This run uses the ASAP7 PDK with modified .lib files. The gates' delay, capacitance and power values were changed, so the results differ from those of the original ASAP7. The other PDK files (.lef, .gds, wire RC) are unchanged.

[config.mk]
export PLATFORM = asap7
export DESIGN_NAME = uart_word_packer_flat
export DESIGN_NICKNAME = d
export VERILOG_FILES = /design/src/rtl/packer_pkg.sv /design/src/rtl/uart_word_packer_if.sv /design/src/rtl/packer_hold_reg.sv /design/src/rtl/uart_word_packer.sv /design/src/flat_wrapper.sv
export SDC_FILE = /design/constraint.sdc
export NUM_CORES = 1
export LEC_CHECK = 0
export BC_NLDM_LIB_FILES = /design/modified/asap7sc7p5t_AO_RVT_FF_nldm_211120.lib /design/modified/asap7sc7p5t_INVBUF_RVT_FF_nldm_220122.lib /design/modified/asap7sc7p5t_OA_RVT_FF_nldm_211120.lib /design/modified/asap7sc7p5t_SIMPLE_RVT_FF_nldm_211120.lib /design/modified/asap7sc7p5t_SEQ_RVT_FF_nldm_220123.lib
export BUFFER_PORTS_ARGS = -buffer_cell BUFx2_ASAP7_75t_R
export CORE_ASPECT_RATIO = 0.7
export CORE_MARGIN = 0.75
export CORE_UTILIZATION = 45
export CORNER = BC
export DETAILED_ROUTE_END_ITERATION = 12
export HOLD_SLACK_MARGIN = 12.0
export PLACE_DENSITY_LB_ADDON = 0.05
export RECOVER_POWER = 50
export SYNTH_ARGS = -nofsm -noshare
export SYNTH_HDL_FRONTEND = slang
export SYNTH_HIERARCHICAL = 1
export SYNTH_MINIMUM_KEEP_SIZE = 0
export SYNTH_SLANG_ARGS = --single-unit
[constraint.sdc]
# times in ps, capacitances in fF
create_clock -name clk -period 230 [get_ports clk]
set_input_delay 46 -clock clk [delete_from_list [all_inputs] [get_ports clk]]
set_output_delay 46 -clock clk [all_outputs]
set_load 2 [all_outputs]
[src/rtl/packer_pkg.sv]
// Shared types and default geometry for the UART word packer.
// byte_t / word_t describe one UART byte and one packed output word for the
// default build. slot_idx_t addresses an accumulator slot. fill_t holds a
// fill count that can also represent a completely full accumulator.
package packer_pkg;

  localparam int IN_WIDTH       = 8;
  localparam int BYTES_PER_WORD = 4;
  localparam int WORD_W         = IN_WIDTH * BYTES_PER_WORD;
  localparam int SLOT_W         = $clog2(BYTES_PER_WORD);
  localparam int FILL_W         = $clog2(BYTES_PER_WORD + 1);

  typedef logic [IN_WIDTH-1:0] byte_t;
  typedef logic [WORD_W-1:0]   word_t;
  typedef logic [SLOT_W-1:0]   slot_idx_t;
  typedef logic [FILL_W-1:0]   fill_t;

endpackage

[src/rtl/uart_word_packer_if.sv]
// Handshake bundle between the UART receiver, the packer and the delay-line
// consumer. The master side drives bytes, flush requests and out_ready.
// The slave side is the packer itself.
interface uart_word_packer_if #(
  parameter int in_width       = packer_pkg::IN_WIDTH,
  parameter int bytes_per_word = packer_pkg::BYTES_PER_WORD
);

  logic [in_width-1:0]                 in_data;
  logic                                in_valid;
  logic                                in_ready;
  logic                                flush;
  logic [in_width*bytes_per_word-1:0]  out_data;
  logic                                out_valid;
  logic                                out_ready;
  logic [$clog2(bytes_per_word+1)-1:0] fill_level;

  modport master (
    output in_data, in_valid, flush, out_ready,
    input  in_ready, out_data, out_valid, fill_level
  );

  modport slave (
    input  in_data, in_valid, flush, out_ready,
    output in_ready, out_data, out_valid, fill_level
  );

endinterface

[src/rtl/packer_hold_reg.sv]
// One-word output buffer for the packer. A load always wins over a drain,
// so a word can replace the one leaving in the same cycle without a bubble.
// out_free_o tells the parent that a load this cycle is safe.
module packer_hold_reg
  import packer_pkg::*;
#(
  parameter int word_w = WORD_W
) (
  input  logic              clk,
  input  logic              reset,
  input  logic              load_i,
  input  logic [word_w-1:0] word_i,
  input  logic              out_ready_i,
  output logic [word_w-1:0] out_data_o,
  output logic              out_valid_o,
  output logic              out_free_o
);

  logic [word_w-1:0] data_q, data_d;
  logic              valid_q, valid_d;

  // The register is free when it is empty or its word leaves this cycle.
  assign out_free_o  = !valid_q || out_ready_i;
  assign out_data_o  = data_q;
  assign out_valid_o = valid_q;

  // Load takes priority; otherwise a completed drain empties the buffer.
  always_comb begin
    data_d  = data_q;
    valid_d = valid_q;
    if (load_i) begin
      data_d  = word_i;
      valid_d = 1'b1;
    end else if (valid_q && out_ready_i) begin
      valid_d = 1'b0;
    end
  end

  // Word and valid flag registers, cleared while reset is low.
  always_ff @(posedge clk or negedge reset) begin
    if (!reset) begin
      data_q  <= '0;
      valid_q <= 1'b0;
    end else begin
      data_q  <= data_d;
      valid_q <= valid_d;
    end
  end

endmodule

[src/rtl/uart_word_packer.sv]
// Packs UART bytes into wide words for the training datapath.
// Bytes fill accumulator slots in arrival order. A full word, or a flushed
// partial word padded with zeros, moves into packer_hold_reg while the next
// word starts filling. reset is asynchronous and active-low.
// Build option: define PACKER_MSB_FIRST_EN to place the first byte of a word
// in the top slot. The default is little-endian, with the first byte in the
// low slot.
module uart_word_packer
  import packer_pkg::*;
#(
  parameter int in_width       = IN_WIDTH,
  parameter int bytes_per_word = BYTES_PER_WORD
) (
  input  logic              clk,
  input  logic              reset,
  uart_word_packer_if.slave bus
);

  localparam int WordW = in_width * bytes_per_word;
  localparam int FillW = $clog2(bytes_per_word + 1);
  localparam logic [FillW-1:0] LastFill = FillW'(bytes_per_word - 1);

  logic [in_width-1:0] acc_q  [bytes_per_word];
  logic [in_width-1:0] acc_d  [bytes_per_word];
  logic [in_width-1:0] merged [bytes_per_word];
  logic [FillW-1:0]    fillLevel_q, fillLevel_d, fillAfter;
  logic                flushPending_q, flushPending_d;
  logic                outValid, outFree;
  logic                inReady, accept, lastSlot, wordDone, transfer;
  logic [WordW-1:0]    packedWord;

  // Stall only when a transfer is needed and the hold register cannot free.
  // A pending flush needs a transfer, and so does a byte arriving in the last
  // slot.
  assign lastSlot = (fillLevel_q == LastFill);
  assign inReady  = !((lastSlot || flushPending_q) && outValid && !bus.out_ready);
  assign accept   = bus.in_valid && inReady;
  assign fillAfter = fillLevel_q + FillW'(accept);

  // A word leaves either because the last slot filled or because a pending
  // flush found the hold register free. Either way the accumulator restarts.
  assign wordDone = accept && lastSlot;
  assign transfer = wordDone || (flushPending_q && outFree);

  assign bus.in_ready   = inReady;
  assign bus.out_valid  = outValid;
  assign bus.fill_level = fillLevel_q;

  // Accumulator view that includes the byte accepted this cycle. A flush that
  // executes now therefore carries that byte too.
  always_comb begin
    for (int i = 0; i < bytes_per_word; i++) begin
      merged[i] = acc_q[i];
      if (accept && (fillLevel_q == FillW'(i))) begin
        merged[i] = bus.in_data;
      end
    end
  end

  // Place slots into the outgoing word. Cleared slots supply the zero padding.
  always_comb begin
    packedWord = '0;
    for (int i = 0; i < bytes_per_word; i++) begin
`ifdef PACKER_MSB_FIRST_EN
      packedWord[(bytes_per_word-1-i)*in_width +: in_width] = merged[i];
`else
      packedWord[i*in_width +: in_width] = merged[i];
`endif
    end
  end

  // Next accumulator, fill level and flush flag. A flush request is
  // remembered only if bytes remain after this cycle. That rule drops a
  // flush that coincides with a full-word transfer, or one that arrives with
  // nothing buffered.
  always_comb begin
    fillLevel_d    = fillAfter;
    flushPending_d = flushPending_q || (bus.flush && (fillAfter != '0));
    for (int i = 0; i < bytes_per_word; i++) begin
      acc_d[i] = merged[i];
    end
    if (transfer) begin
      fillLevel_d    = '0;
      flushPending_d = 1'b0;
      for (int i = 0; i < bytes_per_word; i++) begin
        acc_d[i] = '0;
      end
    end
  end

  // Accumulator, slot counter and flush flag registers.
  always_ff @(posedge clk or negedge reset) begin
    if (!reset) begin
      fillLevel_q    <= '0;
      flushPending_q <= 1'b0;
      for (int i = 0; i < bytes_per_word; i++) begin
        acc_q[i] <= '0;
      end
    end else begin
      fillLevel_q    <= fillLevel_d;
      flushPending_q <= flushPending_d;
      for (int i = 0; i < bytes_per_word; i++) begin
        acc_q[i] <= acc_d[i];
      end
    end
  end

  packer_hold_reg #(
    .word_w (WordW)
  ) u_hold (
    .clk         (clk),
    .reset       (reset),
    .load_i      (transfer),
    .word_i      (packedWord),
    .out_ready_i (bus.out_ready),
    .out_data_o  (bus.out_data),
    .out_valid_o (outValid),
    .out_free_o  (outFree)
  );

endmodule

[src/flat_wrapper.sv]
// flat-port wrapper written by rule: the top's interface ports become plain ports
module uart_word_packer_flat import packer_pkg::*;
#(
  parameter int in_width       = IN_WIDTH,
  parameter int bytes_per_word = BYTES_PER_WORD
)
  (clk, reset, bus_in_data, bus_in_valid, bus_flush, bus_out_ready, bus_in_ready, bus_out_data, bus_out_valid, bus_fill_level);
  uart_word_packer_if #(.in_width(in_width), .bytes_per_word(bytes_per_word)) bus_i ();
  input  logic clk;
  input  logic reset;
  input wire logic [$bits(bus_i.in_data)-1:0] bus_in_data;
  input wire logic [$bits(bus_i.in_valid)-1:0] bus_in_valid;
  input wire logic [$bits(bus_i.flush)-1:0] bus_flush;
  input wire logic [$bits(bus_i.out_ready)-1:0] bus_out_ready;
  output wire logic [$bits(bus_i.in_ready)-1:0] bus_in_ready;
  output wire logic [$bits(bus_i.out_data)-1:0] bus_out_data;
  output wire logic [$bits(bus_i.out_valid)-1:0] bus_out_valid;
  output wire logic [$bits(bus_i.fill_level)-1:0] bus_fill_level;
  assign bus_i.in_data = bus_in_data;
  assign bus_i.in_valid = bus_in_valid;
  assign bus_i.flush = bus_flush;
  assign bus_i.out_ready = bus_out_ready;
  assign bus_in_ready = bus_i.in_ready;
  assign bus_out_data = bus_i.out_data;
  assign bus_out_valid = bus_i.out_valid;
  assign bus_fill_level = bus_i.fill_level;
  uart_word_packer #(.in_width(in_width), .bytes_per_word(bytes_per_word)) u_core (.clk(clk), .reset(reset), .bus(bus_i));
endmodule
[asap7_excerpts/config.mk]
# Excerpt of asap7/config.mk
# A value set with ?= is a default, which the design's own settings replace.
export DONT_USE_CELLS          = *x1p*_ASAP7* *xp*_ASAP7*
export DONT_USE_CELLS          += SDF* ICG*
export IO_PLACER_H             ?= M4
export IO_PLACER_V             ?= M5
export MIN_ROUTING_LAYER       ?= M2
export MIN_CLK_ROUTING_LAYER   ?= M4
export MAX_ROUTING_LAYER       ?= M7
[asap7_excerpts/tech.lef]
# Excerpt of asap7/lef/asap7_tech_1x_201209.lef
LAYER M1
  TYPE ROUTING ;
  DIRECTION VERTICAL ;
  PITCH 0.036 ;
  WIDTH 0.018 ;
END M1
LAYER M2
  TYPE ROUTING ;
  DIRECTION HORIZONTAL ;
  WIDTH 0.018 ;
  PITCH 0.045 0.036 ;
END M2
LAYER M3
  TYPE ROUTING ;
  DIRECTION VERTICAL ;
  PITCH 0.036 ;
  WIDTH 0.018 ;
END M3
LAYER M4
  TYPE ROUTING ;
  DIRECTION HORIZONTAL ;
  PITCH 0.048 ;
  WIDTH 0.024 ;
END M4
LAYER M5
  TYPE ROUTING ;
  DIRECTION VERTICAL ;
  PITCH 0.048 ;
  WIDTH 0.024 ;
END M5
LAYER M6
  TYPE ROUTING ;
  DIRECTION HORIZONTAL ;
  PITCH 0.064 ;
  WIDTH 0.032 ;
END M6
LAYER M7
  TYPE ROUTING ;
  DIRECTION VERTICAL ;
  PITCH 0.064 ;
  WIDTH 0.032 ;
  TYPE ROUTING ;
  DIRECTION VERTICAL ;
END M7
# Excerpt of asap7/lef/asap7sc7p5t_28_R_1x_220121a.lef
SITE asap7sc7p5t
  CLASS CORE ;
  SIZE 0.054 BY 0.270 ;
END asap7sc7p5t
[asap7_excerpts/setRC.tcl]
# Excerpt of asap7/setRC.tcl
# kohm/um and fF/um, for estimates until the routed wires are extracted.
set_layer_rc -layer M2 -resistance 4.62311E-02 -capacitance 1.84542E-01
set_layer_rc -layer M3 -resistance 3.63251E-02 -capacitance 1.53955E-01
set_layer_rc -layer M4 -resistance 2.03083E-02 -capacitance 1.89434E-01
set_layer_rc -layer M5 -resistance 1.93005E-02 -capacitance 1.71593E-01
set_layer_rc -layer M6 -resistance 1.18619E-02 -capacitance 1.76146E-01
set_layer_rc -layer M7 -resistance 1.25311E-02 -capacitance 1.47030E-01
set_wire_rc -signal -resistance 3.23151E-02 -capacitance 1.73323E-01
set_wire_rc -clock -resistance 5.13971E-02 -capacitance 1.44549E-01
[asap7_excerpts/modified/cells.lib]
/* modified .lib: these are not the original PDK's values */
/* Excerpt of the modified library that the flow read. It holds, for a selection of cell families,
   the type with the most instances after synthesis. Some cells of the worst setup path after
   synthesis are included. Delay tables are given for some arcs of that path, cut to the rows and
   columns near its slews and loads. The other tables are samples, cut to their first index points.
   Units and nominal conditions, the same in each file, are given once. Other cells, attributes and
   tables are omitted. */
/* /design/modified/asap7sc7p5t_AO_RVT_FF_nldm_211120.lib (modified) */
library (asap7sc7p5t_AO_RVT_FF_nldm_211120) {
  delay_model : table_lookup;
  capacitive_load_unit (1,ff);
  leakage_power_unit : "1pW";
  time_unit : "1ps";
  voltage_unit : "1V";
  nom_voltage : 0.77;
  lu_table_template (delay_template_7x7_x1) {
    variable_1 : input_net_transition;
    variable_2 : total_output_net_capacitance;
  }
  power_lut_template (power_template_7x7_x1) {
    variable_1 : input_transition_time;
    variable_2 : total_output_net_capacitance;
  }
  cell (AO211x2_ASAP7_75t_R) {
    area : 0.23328;
    pin (Y) {
      direction : output;
      function : "(A1 * A2) + (B) + (C)";
      timing () {
        related_pin : "A1";
        timing_sense : positive_unate;
        timing_type : combinational;
        cell_rise (delay_template_7x7_x1) {
          index_1 ("20, 40, 80");
          index_2 ("1.44, 2.88, 5.76");
          values ( \
            "20.9434, 23.2067, 27.0462", \
            "25.2636, 27.5541, 31.4247", \
            "31.547, 33.8519, 37.7301" \
          );
        }
      }
    }
    pin (A1) {
      direction : input;
      capacitance : 0.719309;
      rise_capacitance : 0.708098;
      fall_capacitance : 0.719309;
    }
    pin (A2) {
      direction : input;
      capacitance : 0.681612;
      rise_capacitance : 0.675139;
      fall_capacitance : 0.681612;
    }
    pin (B) {
      direction : input;
      capacitance : 0.650724;
      rise_capacitance : 0.639697;
      fall_capacitance : 0.650724;
    }
    pin (C) {
      direction : input;
      capacitance : 0.679727;
      rise_capacitance : 0.679727;
      fall_capacitance : 0.67828;
    }
  }
  cell (AO21x1_ASAP7_75t_R) {
    area : 0.08748;
    leakage_power () {
      value : 109.08;
    }
    pin (Y) {
      direction : output;
      function : "(A1 * A2) + (B)";
      internal_power () {
        related_pin : "B";
        when : "(!A1 * !A2)";
        rise_power (power_template_7x7_x1) {
          index_1 ("5, 10");
          index_2 ("0.72, 1.44");
          values ( \
            "0.105879, 0.11086", \
            "0.100795, 0.104893" \
          );
        }
      }
    }
    pin (A1) {
      direction : input;
      capacitance : 0.446406;
      rise_capacitance : 0.446406;
      fall_capacitance : 0.44035;
    }
    pin (A2) {
      direction : input;
      capacitance : 0.456605;
      rise_capacitance : 0.456605;
      fall_capacitance : 0.456481;
    }
    pin (B) {
      direction : input;
      capacitance : 0.456813;
      rise_capacitance : 0.451309;
      fall_capacitance : 0.456813;
    }
  }
}
/* /design/modified/asap7sc7p5t_INVBUF_RVT_FF_nldm_220122.lib (modified) */
library (asap7sc7p5t_INVBUF_RVT_FF_nldm_211120) {
  lu_table_template (delay_template_7x7_x1) {
    variable_1 : input_net_transition;
    variable_2 : total_output_net_capacitance;
  }
  cell (BUFx2_ASAP7_75t_R) {
    area : 0.0729;
    pin (Y) {
      direction : output;
      function : "A";
      timing () {
        related_pin : "A";
        timing_sense : positive_unate;
        timing_type : combinational;
        cell_rise (delay_template_7x7_x1) {
          index_1 ("5, 10, 20, 40");
          index_2 ("2.88, 5.76");
          values ( \
            "16.6604, 21.1716", \
            "18.3501, 22.8641", \
            "21.3402, 25.8427", \
            "25.5024, 30.0198" \
          );
        }
      }
    }
    pin (A) {
      direction : input;
      capacitance : 0.611665;
      rise_capacitance : 0.611665;
      fall_capacitance : 0.611308;
    }
  }
  cell (BUFx6f_ASAP7_75t_R) {
    area : 0.1458;
    leakage_power () {
      value : 427.925;
    }
    pin (Y) {
      direction : output;
      function : "A";
    }
    pin (A) {
      direction : input;
      capacitance : 1.41315;
      rise_capacitance : 1.41315;
      fall_capacitance : 1.4094;
    }
  }
  cell (INVx1_ASAP7_75t_R) {
    area : 0.04374;
    leakage_power () {
      value : 50.2289;
    }
    pin (Y) {
      direction : output;
      function : "!A";
      timing () {
        related_pin : "A";
        timing_sense : negative_unate;
        timing_type : combinational;
        cell_rise (delay_template_7x7_x1) {
          index_1 ("10, 20, 40");
          index_2 ("2.88, 5.76");
          values ( \
            "13.4694, 21.6009", \
            "17.1995, 25.3354", \
            "22.9415, 32.7512" \
          );
        }
      }
    }
    pin (A) {
      direction : input;
      capacitance : 0.50595;
      rise_capacitance : 0.505922;
      fall_capacitance : 0.50595;
    }
  }
}
/* /design/modified/asap7sc7p5t_OA_RVT_FF_nldm_211120.lib (modified) */
library (asap7sc7p5t_OA_RVT_FF_nldm_211120) {
  lu_table_template (delay_template_7x7_x1) {
    variable_1 : input_net_transition;
    variable_2 : total_output_net_capacitance;
  }
  power_lut_template (power_template_7x7_x1) {
    variable_1 : input_transition_time;
    variable_2 : total_output_net_capacitance;
  }
  cell (OA21x2_ASAP7_75t_R) {
    area : 0.10206;
    leakage_power () {
      value : 168.118;
    }
    pin (Y) {
      direction : output;
      function : "(A1 * B) + (A2 * B)";
      timing () {
        related_pin : "A1";
        timing_sense : positive_unate;
        timing_type : combinational;
        cell_rise (delay_template_7x7_x1) {
          index_1 ("5, 10");
          index_2 ("1.44, 2.88");
          values ( \
            "12.6241, 14.6666", \
            "13.8037, 15.8467" \
          );
        }
      }
      internal_power () {
        related_pin : "B";
        when : "(!A1 * A2)";
        rise_power (power_template_7x7_x1) {
          index_1 ("5, 10");
          index_2 ("1.44, 2.88, 5.76");
          values ( \
            "0.223311, 0.233645, 0.245161", \
            "0.217243, 0.226891, 0.23902" \
          );
        }
      }
    }
    pin (A1) {
      direction : input;
      capacitance : 0.618357;
      rise_capacitance : 0.61012;
      fall_capacitance : 0.618357;
    }
    pin (A2) {
      direction : input;
      capacitance : 0.64849;
      rise_capacitance : 0.64849;
      fall_capacitance : 0.648421;
    }
    pin (B) {
      direction : input;
      capacitance : 0.636321;
      rise_capacitance : 0.636321;
      fall_capacitance : 0.629252;
    }
  }
}
/* /design/modified/asap7sc7p5t_SIMPLE_RVT_FF_nldm_211120.lib (modified) */
library (asap7sc7p5t_SIMPLE_RVT_FF_nldm_250407) {
  lu_table_template (delay_template_7x7) {
    variable_1 : input_net_transition;
    variable_2 : total_output_net_capacitance;
  }
  cell (AND2x2_ASAP7_75t_R) {
    area : 0.08748;
    cell_leakage_power : 207.454;
    leakage_power () {
      value : 207.454;
    }
    pin (Y) {
      direction : output;
      function : "(A * B)";
    }
    pin (A) {
      direction : input;
      capacitance : 0.497664;
      rise_capacitance : 0.497664;
      fall_capacitance : 0.487728;
    }
    pin (B) {
      direction : input;
      capacitance : 0.50777;
      rise_capacitance : 0.507002;
      fall_capacitance : 0.50777;
    }
  }
  cell (AND2x4_ASAP7_75t_R) {
    area : 0.1458;
    pin (Y) {
      direction : output;
      function : "(A * B)";
      timing () {
        related_pin : "A";
        timing_sense : positive_unate;
        timing_type : combinational;
        cell_rise (delay_template_7x7) {
          index_1 ("10, 20, 40");
          index_2 ("5.76, 11.52");
          values ( \
            "19.9251, 24.8006", \
            "21.8645, 26.7751", \
            "24.663, 29.6488" \
          );
        }
      }
    }
    pin (A) {
      direction : input;
      capacitance : 0.992895;
      rise_capacitance : 0.992895;
      fall_capacitance : 0.972998;
    }
    pin (B) {
      direction : input;
      capacitance : 0.956824;
      rise_capacitance : 0.955126;
      fall_capacitance : 0.956824;
    }
  }
  cell (NAND2x1_ASAP7_75t_R) {
    area : 0.08748;
    cell_leakage_power : 167.952;
    leakage_power () {
      value : 167.952;
    }
    pin (Y) {
      direction : output;
      function : "(!A) + (!B)";
      timing () {
        related_pin : "A";
        timing_sense : negative_unate;
        timing_type : combinational;
        cell_rise (delay_template_7x7) {
          index_1 ("5, 10");
          index_2 ("0.72, 1.44");
          values ( \
            "5.19581, 6.53732", \
            "6.29397, 7.64349" \
          );
        }
      }
    }
    pin (A) {
      direction : input;
      capacitance : 1.04661;
      rise_capacitance : 1.04661;
      fall_capacitance : 1.01395;
    }
    pin (B) {
      direction : input;
      capacitance : 1.04813;
      rise_capacitance : 1.04657;
      fall_capacitance : 1.04813;
    }
  }
  cell (OR2x2_ASAP7_75t_R) {
    area : 0.08748;
    cell_leakage_power : 217.87;
    leakage_power () {
      value : 217.87;
    }
    pin (Y) {
      direction : output;
      function : "(A) + (B)";
      timing () {
        related_pin : "A";
        timing_sense : positive_unate;
        timing_type : combinational;
        cell_rise (delay_template_7x7) {
          index_1 ("5, 10");
          index_2 ("1.44, 2.88, 5.76");
          values ( \
            "9.99859, 11.6473, 14.5538", \
            "11.0911, 12.7355, 15.6474" \
          );
        }
      }
    }
    pin (A) {
      direction : input;
      capacitance : 0.57986;
      rise_capacitance : 0.567126;
      fall_capacitance : 0.57986;
    }
    pin (B) {
      direction : input;
      capacitance : 0.577762;
      rise_capacitance : 0.577762;
      fall_capacitance : 0.577186;
    }
  }
  cell (TIEHIx1_ASAP7_75t_R) {
    area : 0.04374;
    cell_leakage_power : 1.44429;
    leakage_power () {
      value : 1.44429;
    }
    pin (H) {
      direction : output;
      function : "1";
    }
  }
}
/* /design/modified/asap7sc7p5t_SEQ_RVT_FF_nldm_220123.lib (modified) */
library (asap7sc7p5t_SEQ_RVT_FF_nldm_220123) {
  lu_table_template (delay_template_7x7) {
    variable_1 : input_net_transition;
    variable_2 : total_output_net_capacitance;
  }
  power_lut_template (passive_power_template_7x1) {
    variable_1 : input_transition_time;
  }
  cell (DFFASRHQNx1_ASAP7_75t_R) {
    area : 0.37908;
    leakage_power () {
      value : 326.047;
    }
    pin (QN) {
      direction : output;
      function : "IQN";
      timing () {
        related_pin : "CLK";
        timing_sense : non_unate;
        timing_type : rising_edge;
        cell_fall (delay_template_7x7) {
          index_1 ("5, 10, 20");
          index_2 ("0.72, 1.44");
          values ( \
            "38.7137, 42.8671", \
            "40.3379, 44.4966", \
            "43.3082, 47.4603" \
          );
        }
      }
    }
    pin (CLK) {
      direction : input;
      capacitance : 0.533341;
      rise_capacitance : 0.533341;
      fall_capacitance : 0.533135;
      internal_power () {
        when : "(!D * !RESETN * !SETN * !QN)";
        rise_power (passive_power_template_7x1) {
          index_1 ("5, 10");
          values ( \
            "0.36795, 0.362626" \
          );
        }
      }
    }
    pin (D) {
      direction : input;
      capacitance : 0.660835;
      rise_capacitance : 0.660835;
      fall_capacitance : 0.657742;
    }
    pin (RESETN) {
      direction : input;
      capacitance : 0.851084;
      rise_capacitance : 0.851084;
      fall_capacitance : 0.848321;
    }
    pin (SETN) {
      direction : input;
      capacitance : 1.23433;
      rise_capacitance : 1.23184;
      fall_capacitance : 1.23433;
    }
    ff (IQN,IQNN) {
      clear : "!SETN";
      clocked_on : "CLK";
      next_state : "!D";
      preset : "!RESETN";
    }
  }
}
The following results are with the modified .lib, not the original.
# == Word level (Yosys, flattened, before mapping) ==
# Cells that the tools add are included.
# totals
register_bits,69
latchBits,0
mem_bits_rw,0
romBits,0
inputBits,13
out_inout_bits,37
word_cells,41
n_memories,0
# op_classes
n_addsub,1
n_mul,0
div_mod_pow,0
magnitude_cmp,0
eq_ne,3
n_shift,0
n_mux,9
bitwise_logic,0
n_reduce_logical,20
# op_table
cell,count
$mux W32,1
$mux W8,4
$logic_and A1 B1 Y1,10
$eq A3 B2 Y1 const B,2
$logic_or A1 B1 Y1,4
$add A3 B1 Y3,1
$eq A3 B1 Y1 const B,1
$logic_not A1 Y1,3
$logic_not A3 Y1,1
$mux W1,3
$mux W3,1
$reduce_bool A3 Y1,1
$reduce_bool A2 Y1,1

# == Depth between registers and ports, before layout ==
# logic_depth
word_depth,11
mapped_depth,9
ltp_nobuf,7

# == Cells and area by module ==
# Netlist, hierarchy kept.
# by_module_without_submodules
mod,n_inst,cells_each,area_per_inst_um2,seq_area_each_um2
uart_word_packer,1,205,28.970,13.647
packer_hold_reg,1,140,20.514,12.510

# == Worst setup path before layout ==
# Ideal clock, no wire load.
# synth_timing
kind,reg2reg
start,register u_core.u_hold.valid_q (netlist: u_core/u_hold/out_valid_o)
end,register u_core.u_hold.data_q[0] (netlist: u_core/u_hold/out_data_o[0])
setup_ps,15.5
arrival_ps,203.4
t_required_ps,214.5
path_slack_ps,11.1
path_stages_with_launch,10
n_path_buf,3
synth_period_minus_slack_ps,218.9
path_cell_list,DFFASRHQNx1 INVx1 AO211x2 BUFx6f AND2x4 BUFx6f INVx1 INVx3 BUFx2 AO21x1
# synth_via
elab_chain_cells,6
elab_cells_between_ends,11
classes_between,1 x mux; 10 x reduce/logical
# synth_rtl
element,line,source
from (decl),packer_hold_reg.sv:20,"logic valid_q, valid_d;"
from (signal assigned),packer_hold_reg.sv:46,valid_q <= valid_d;
$logic_and A1 B1 Y1 (2 in a row),uart_word_packer.sv:36,assign inReady = !((lastSlot || flushPending_q) && outValid && !bus.out_ready);
$logic_not A1 Y1,uart_word_packer.sv:36,
$logic_and A1 B1 Y1,uart_word_packer.sv:37,assign accept = bus.in_valid && inReady;
$logic_and A1 B1 Y1,uart_word_packer.sv:42,assign wordDone = accept && lastSlot;
$logic_or A1 B1 Y1 *,uart_word_packer.sv:43,assign transfer = wordDone || (flushPending_q && outFree);
via u_core.transfer,uart_word_packer.sv:29,"logic inReady, accept, lastSlot, wordDone, transfer;"
to (signal assigned),packer_hold_reg.sv:45,data_q <= data_d;
to (decl),packer_hold_reg.sv:19,"logic [word_w-1:0] data_q, data_d;"
# Mark *: on every way through the listed nets, which the timed path passes. The rest lies on a longest branch.
# A chain may end at the register's enable or synchronous reset.

# == Worst setup path in the final report ==
# layout_timing
start,register u_core.fillLevel_q[2] (netlist: u_core/bus.fill_level[2])
end,output port bus_in_ready
# layout_via
elab_chain_cells,5
# layout_rtl
element,line,source
from (decl),uart_word_packer.sv:26,"logic [FillW-1:0] fillLevel_q, fillLevel_d, fillAfter;"
from (signal assigned),uart_word_packer.sv:100,fillLevel_q <= fillLevel_d;
$eq A3 B2 Y1,uart_word_packer.sv:35,assign lastSlot = (fillLevel_q == LastFill);
$logic_or A1 B1 Y1,uart_word_packer.sv:36,
$logic_and A1 B1 Y1 (2 in a row),uart_word_packer.sv:36,
$logic_not A1 Y1,uart_word_packer.sv:36,
to (decl),flat_wrapper.sv:15,output wire logic [$bits(bus_i.in_ready)-1:0] bus_in_ready;
# No other way between the ends.

# == Use of the excerpt's cells after synthesis ==
# synth_cell_usage
cell_type,count,total_area_um2
DFFASRHQNx1,69,26.157
INVx1,62,2.712
AO21x1,61,5.336
AND2x2,37,3.237
OA21x2,34,3.470
NAND2x1,15,1.312
BUFx6f,6,0.875
BUFx2,4,0.292
OR2x2,2,0.175
TIEHIx1,2,0.087
AO211x2,1,0.233
AND2x4,1,0.146
other types (11),51,5.453
total,345,49.485

# == Worst setup path after synthesis, arc by arc ==
# Ideal clock, no wire load.
# synth_path_start
kind,reg2reg
launch_clk_at_ps,0.0
# synth_path_arcs
cell_type,arc,edges,in_slew_ps,load_cap_fF,cell_delay_ps
DFFASRHQNx1,CLK to QN,rise to fall,0.0,1.09,39.2
INVx1,A to Y,fall to rise,17.7,3.71,18.7
AO211x2,A1 to Y,rise to rise,27.2,1.41,22.5
BUFx6f,A to Y,rise to rise,8.1,6.53,15.7
AND2x4,A to Y,rise to rise,10.9,5.96,20.3
BUFx6f,A to Y,rise to rise,14.5,4.65,16.4
INVx1,A to Y,rise to fall,9.0,6.67,21.2
INVx3,A to Y,fall to rise,36.4,3.33,13.7
BUFx2,A to Y,rise to rise,16.5,4.57,22.9
AO21x1,A2 to Y,rise to rise,18.3,0.66,12.9
# synth_path_end
arrival_ps,203.4
t_required_ps,214.5
path_slack_ps,11.1

The following results are with the modified .lib, not the original.
==> impl_summary.md <==
Detailed routing
The M2 wire length is 431 µm. After detailed routing, the number of remaining DRC violations is 0. The routed design uses 87 µm of M4 wire. The first routing iteration left between 100 and 150 violations. Wires add up to ~960 µm. The average detailed-routed wire length per instance is 1.80 µm.

The uppermost layer routed is M5. The number of search-and-repair iterations in the first detailed-routing pass is 2. The remaining number of nets flagged by the antenna check after routing is 0. In the detailed route, the total length drawn on M3 is roughly 420 µm. The via count is 3379. The post-detailed-route via-to-cell ratio is about 6.3.

Worst setup path
The sort of element at the start of the critical path is a flip-flop. The end of the worst register-to-register path is u_core/u_hold/out_data_o[30]. Traced cell by cell, the critical path runs through INVx1 -> OA21x2 -> OR3x1 -> BUFx2. The largest individual stage delay along the critical path comes from the cell DFFASRHQNx1_ASAP7_75t_R.

In this run the critical register-to-register path is launched from u_core/bus.fill_level[1]. The number of cells on the worst reg-to-reg path is 7. The largest single stage delay on the critical path is between 50 and 60 ps. The setup path with the least slack is of type reg2out. The worst setup path is captured at a primary output. Along the worst path, the maximum fanout reaches 5. In this run the register-to-register setup slack is ~28 ps. The worst path arrival time is about 170 ps. The critical path data required time is roughly 180 ps.

Logic synthesis
The post-synthesis cell type count is 23. The area share of the largest cell type after synthesis is 0.529. The cell count after synthesis is ~350. Among all flip-flop cells after synthesis, the most frequent one is DFFASRHQNx1_ASAP7_75t_R.

The most frequently used cell type in the post-synthesis netlist is DFFASRHQNx1_ASAP7_75t_R. The largest area contributor in the synthesized netlist is DFFASRHQNx1_ASAP7_75t_R. The synthesized cell area is just under 50 µm². In the synthesized netlist the async set-or-reset flop fraction comes to 1.00.

In this run the mean area of a mapped cell was 0.143 µm². The post-synthesis register bit count is 69. Sorting the synthesized cells by area gives the leading types as DFFASRHQNx1_ASAP7_75t_R (53%), AO21x1_ASAP7_75t_R (11%), OA21x2_ASAP7_75t_R (7.0%), AND2x2_ASAP7_75t_R (6.5%), OA211x2_ASAP7_75t_R (6.1%). The Yosys step of the flow raised 34 warnings. By count the netlist is led by DFFASRHQNx1_ASAP7_75t_R (69), INVx1_ASAP7_75t_R (62), AO21x1_ASAP7_75t_R (61). The sequential area share after synthesis is 0.529.

Timing
Headroom to the max-slew limit came out at 0.188. The count of final setup violators is 0. The worst-case clock skew is 2.99 ps.

The transition time at the pin with the least slew margin is 260 ps. The final-report hold violation count is 0. Static timing analysis puts the maximum clock frequency at about 4.6 GHz. The number of max-slew violations in the final report was 0. Setup repair after global routing left no endpoint under its margin. The share of the clock period used by the worst path after layout is 0.954. The shortest period the worst path allows is 220 ps.

Setup total negative slack on the finished layout was measured at 0 ps.

Clock tree
The clock-pin transition on the worst setup and hold timing paths is between 15 and 20 ps. The buffer depth of the longest clock path is 2. The number of clock buffers added by TritonCTS is 9.

Clock tree synthesis selected as its root buffer the cell BUFx4_ASAP7_75t_R. The CTS H-tree depth is 3. Clock latency on the worst-skew pair, taken at its later pin, is 52 ps.

The total of hold buffers inserted after clock tree synthesis is 3. Once the clock tree was built, the setup fixing pass inserted 0 buffers. The number of sinks driven by the clock tree is between 60 and 70.

The CTS tree is done. In this run, post-CTS repair resized a total of 0 instances.

Hold path
The worst hold path begins at bus_in_data[7]. The path class of the tightest hold or removal check is in2reg. The worst hold path cell count is 2. The worst hold path terminates at u_core/acc_q[23].

Pwr
For this design the static power due to leakage is roughly 46 nW. The worst-case IR drop observed on VDD is just over 0.006 V. Power comes to approximately 2.1 mW. The power density normalized to cell area is 36000 nW/µm².

Global routing
Across every metal layer, demand over resource in global routing totals 0.0853. Entering global routing, the biggest net connects 58 pins. The wire length of the first global-routing pass is 1.55 mm.

The number of global-route vias before repair is a little under 3000. The leftover overflow at the end of global routing is 0.

Die
The initial utilization of the core area, before any placement, comes to 0.459. Row generation in the floorplan step produced 32 rows. For this design the top-level I/O count stands at 50. The die span in y is around 10 µm. The standard cell core area is 108 µm². The die extent in x is between 10 and 15 µm.

The die area is 144 µm².

Cells and area
Of the cells placed in the final design, the portion with a size suffix greater than 1 is 0.383. The area added between synthesis and finish is 18.1%. The net count reported at finish is about 480. The antenna diode count is 0.

Placement
The HPWL after detailed placement is 655 µm. The last weighted congestion value of the routability-driven placer is 0.552. Port buffering added 49 buffers.

Job
The number of max-capacitance violations reported is 0.

Outcome
The flow ran to the end, and the final reports show no timing, DRC or antenna violations.
[critical path, delay by kind of cell, from the launching register on]
family,cells,cell delay (ps)
buffers and inverters,2,37
AOI/OAI and AO/OA,1,16
and+or+nand+nor,1,14
DFF,1,54
[flip-flops by register name (all words and copies together), names as in the netlist]
| register | flops |
|---|---|
| u_core/acc_q | 32 |
| u_core/u_hold/out_data_o | 32 |
| u_core/bus.fill_level | 3 |
| u_core/flushPending_q | 1 |
| u_core/u_hold/out_valid_o | 1 |
[per-layer routing]
layer	vias up	GRT usage
M7	-	0
M1	1294	-
M2	1890	0.223
M3	163	0.145
M5	0	0.0239
M4	32	0.0325
M6	0	0
[layout make-up]
type | instances | area [µm²]
Sequential cell | 69 | 26.2
Timing Repair Buffer | 59 | 4.34
Tap cell | 64 | 1.87
Fill cell | 628 | 49.3
Tie cell | 69 | 3.02
Inverter | 65 | 2.90
Clock buffer | 10 | 1.24
Clock inverter | 5 | 0.350
Multi-Input combinational cell | 193 | 18.6
[cells by family (layout without fill, tap and decap cells)]
family                 count (synthesis)  count (layout)  synth area share
DFF                                   69              69             0.529
buffers and inverters                 81             139            0.0928
other                                  2              69           0.00177
AOI/OAI and AO/OA                    124             124             0.252
and+or+nand+nor                       69              69             0.125
[metrics by stage]
stage | util | setup WS [ps] | cell area, µm² | hold WS, ps | instances
after detailed placement | 0.527 | 30.1 | 56.8 | 46.0 | 516
after global routing | 0.542 | 2.42 | 58.5 | 14.7 | 534
after floorplan | - | 11.1 | 52.4 | 28.1 | 412
final | 0.542 | 10.5 | 58.5 | 17.0 | 534
after global placement | 0.527 | 31.4 | 56.8 | 45.8 | 516
after CTS | 0.544 | 8.93 | 58.6 | 15.6 | 534
[power breakdown]
part	internal [mW]	leakage [nW]	switching (mW)
registers	0.711	12.6	0.0527
clock network	0.105	2.01	0.168
logic	0.530	30.9	0.540
total	1.35	45.5	0.761
[cell usage in the layout, fill, tap and decap left out, types with 15 or more instances in the layout]
cell / count
OA21x2_ASAP7_75t_R: 34
NAND2x1_ASAP7_75t_R: 15
AND2x2_ASAP7_75t_R: 38
OA211x2_ASAP7_75t_R: 26
TIEHIx1_ASAP7_75t_R: 69
BUFx2_ASAP7_75t_R: 56
AO21x1_ASAP7_75t_R: 61
DFFASRHQNx1_ASAP7_75t_R: 69
INVx1_ASAP7_75t_R: 63
[worst max path at each step]
stage	startpoint	endpoint	slack (ps)	depth (start not counted)
floorplan	u_core/u_hold/out_valid_o	u_core/u_hold/out_data_o[0]	11	9
global placement	bus_in_valid	u_core/u_hold/out_data_o[22]	31	8
detailed placement	bus_in_valid	u_core/u_hold/out_data_o[22]	30	8
CTS	u_core/bus.fill_level[2]	bus_in_ready	9	4
global route	u_core/bus.fill_level[2]	bus_in_ready	2	4
finish	u_core/bus.fill_level[2]	bus_in_ready	10	4
No activity file was read; power rests on OpenSTA's default activity.
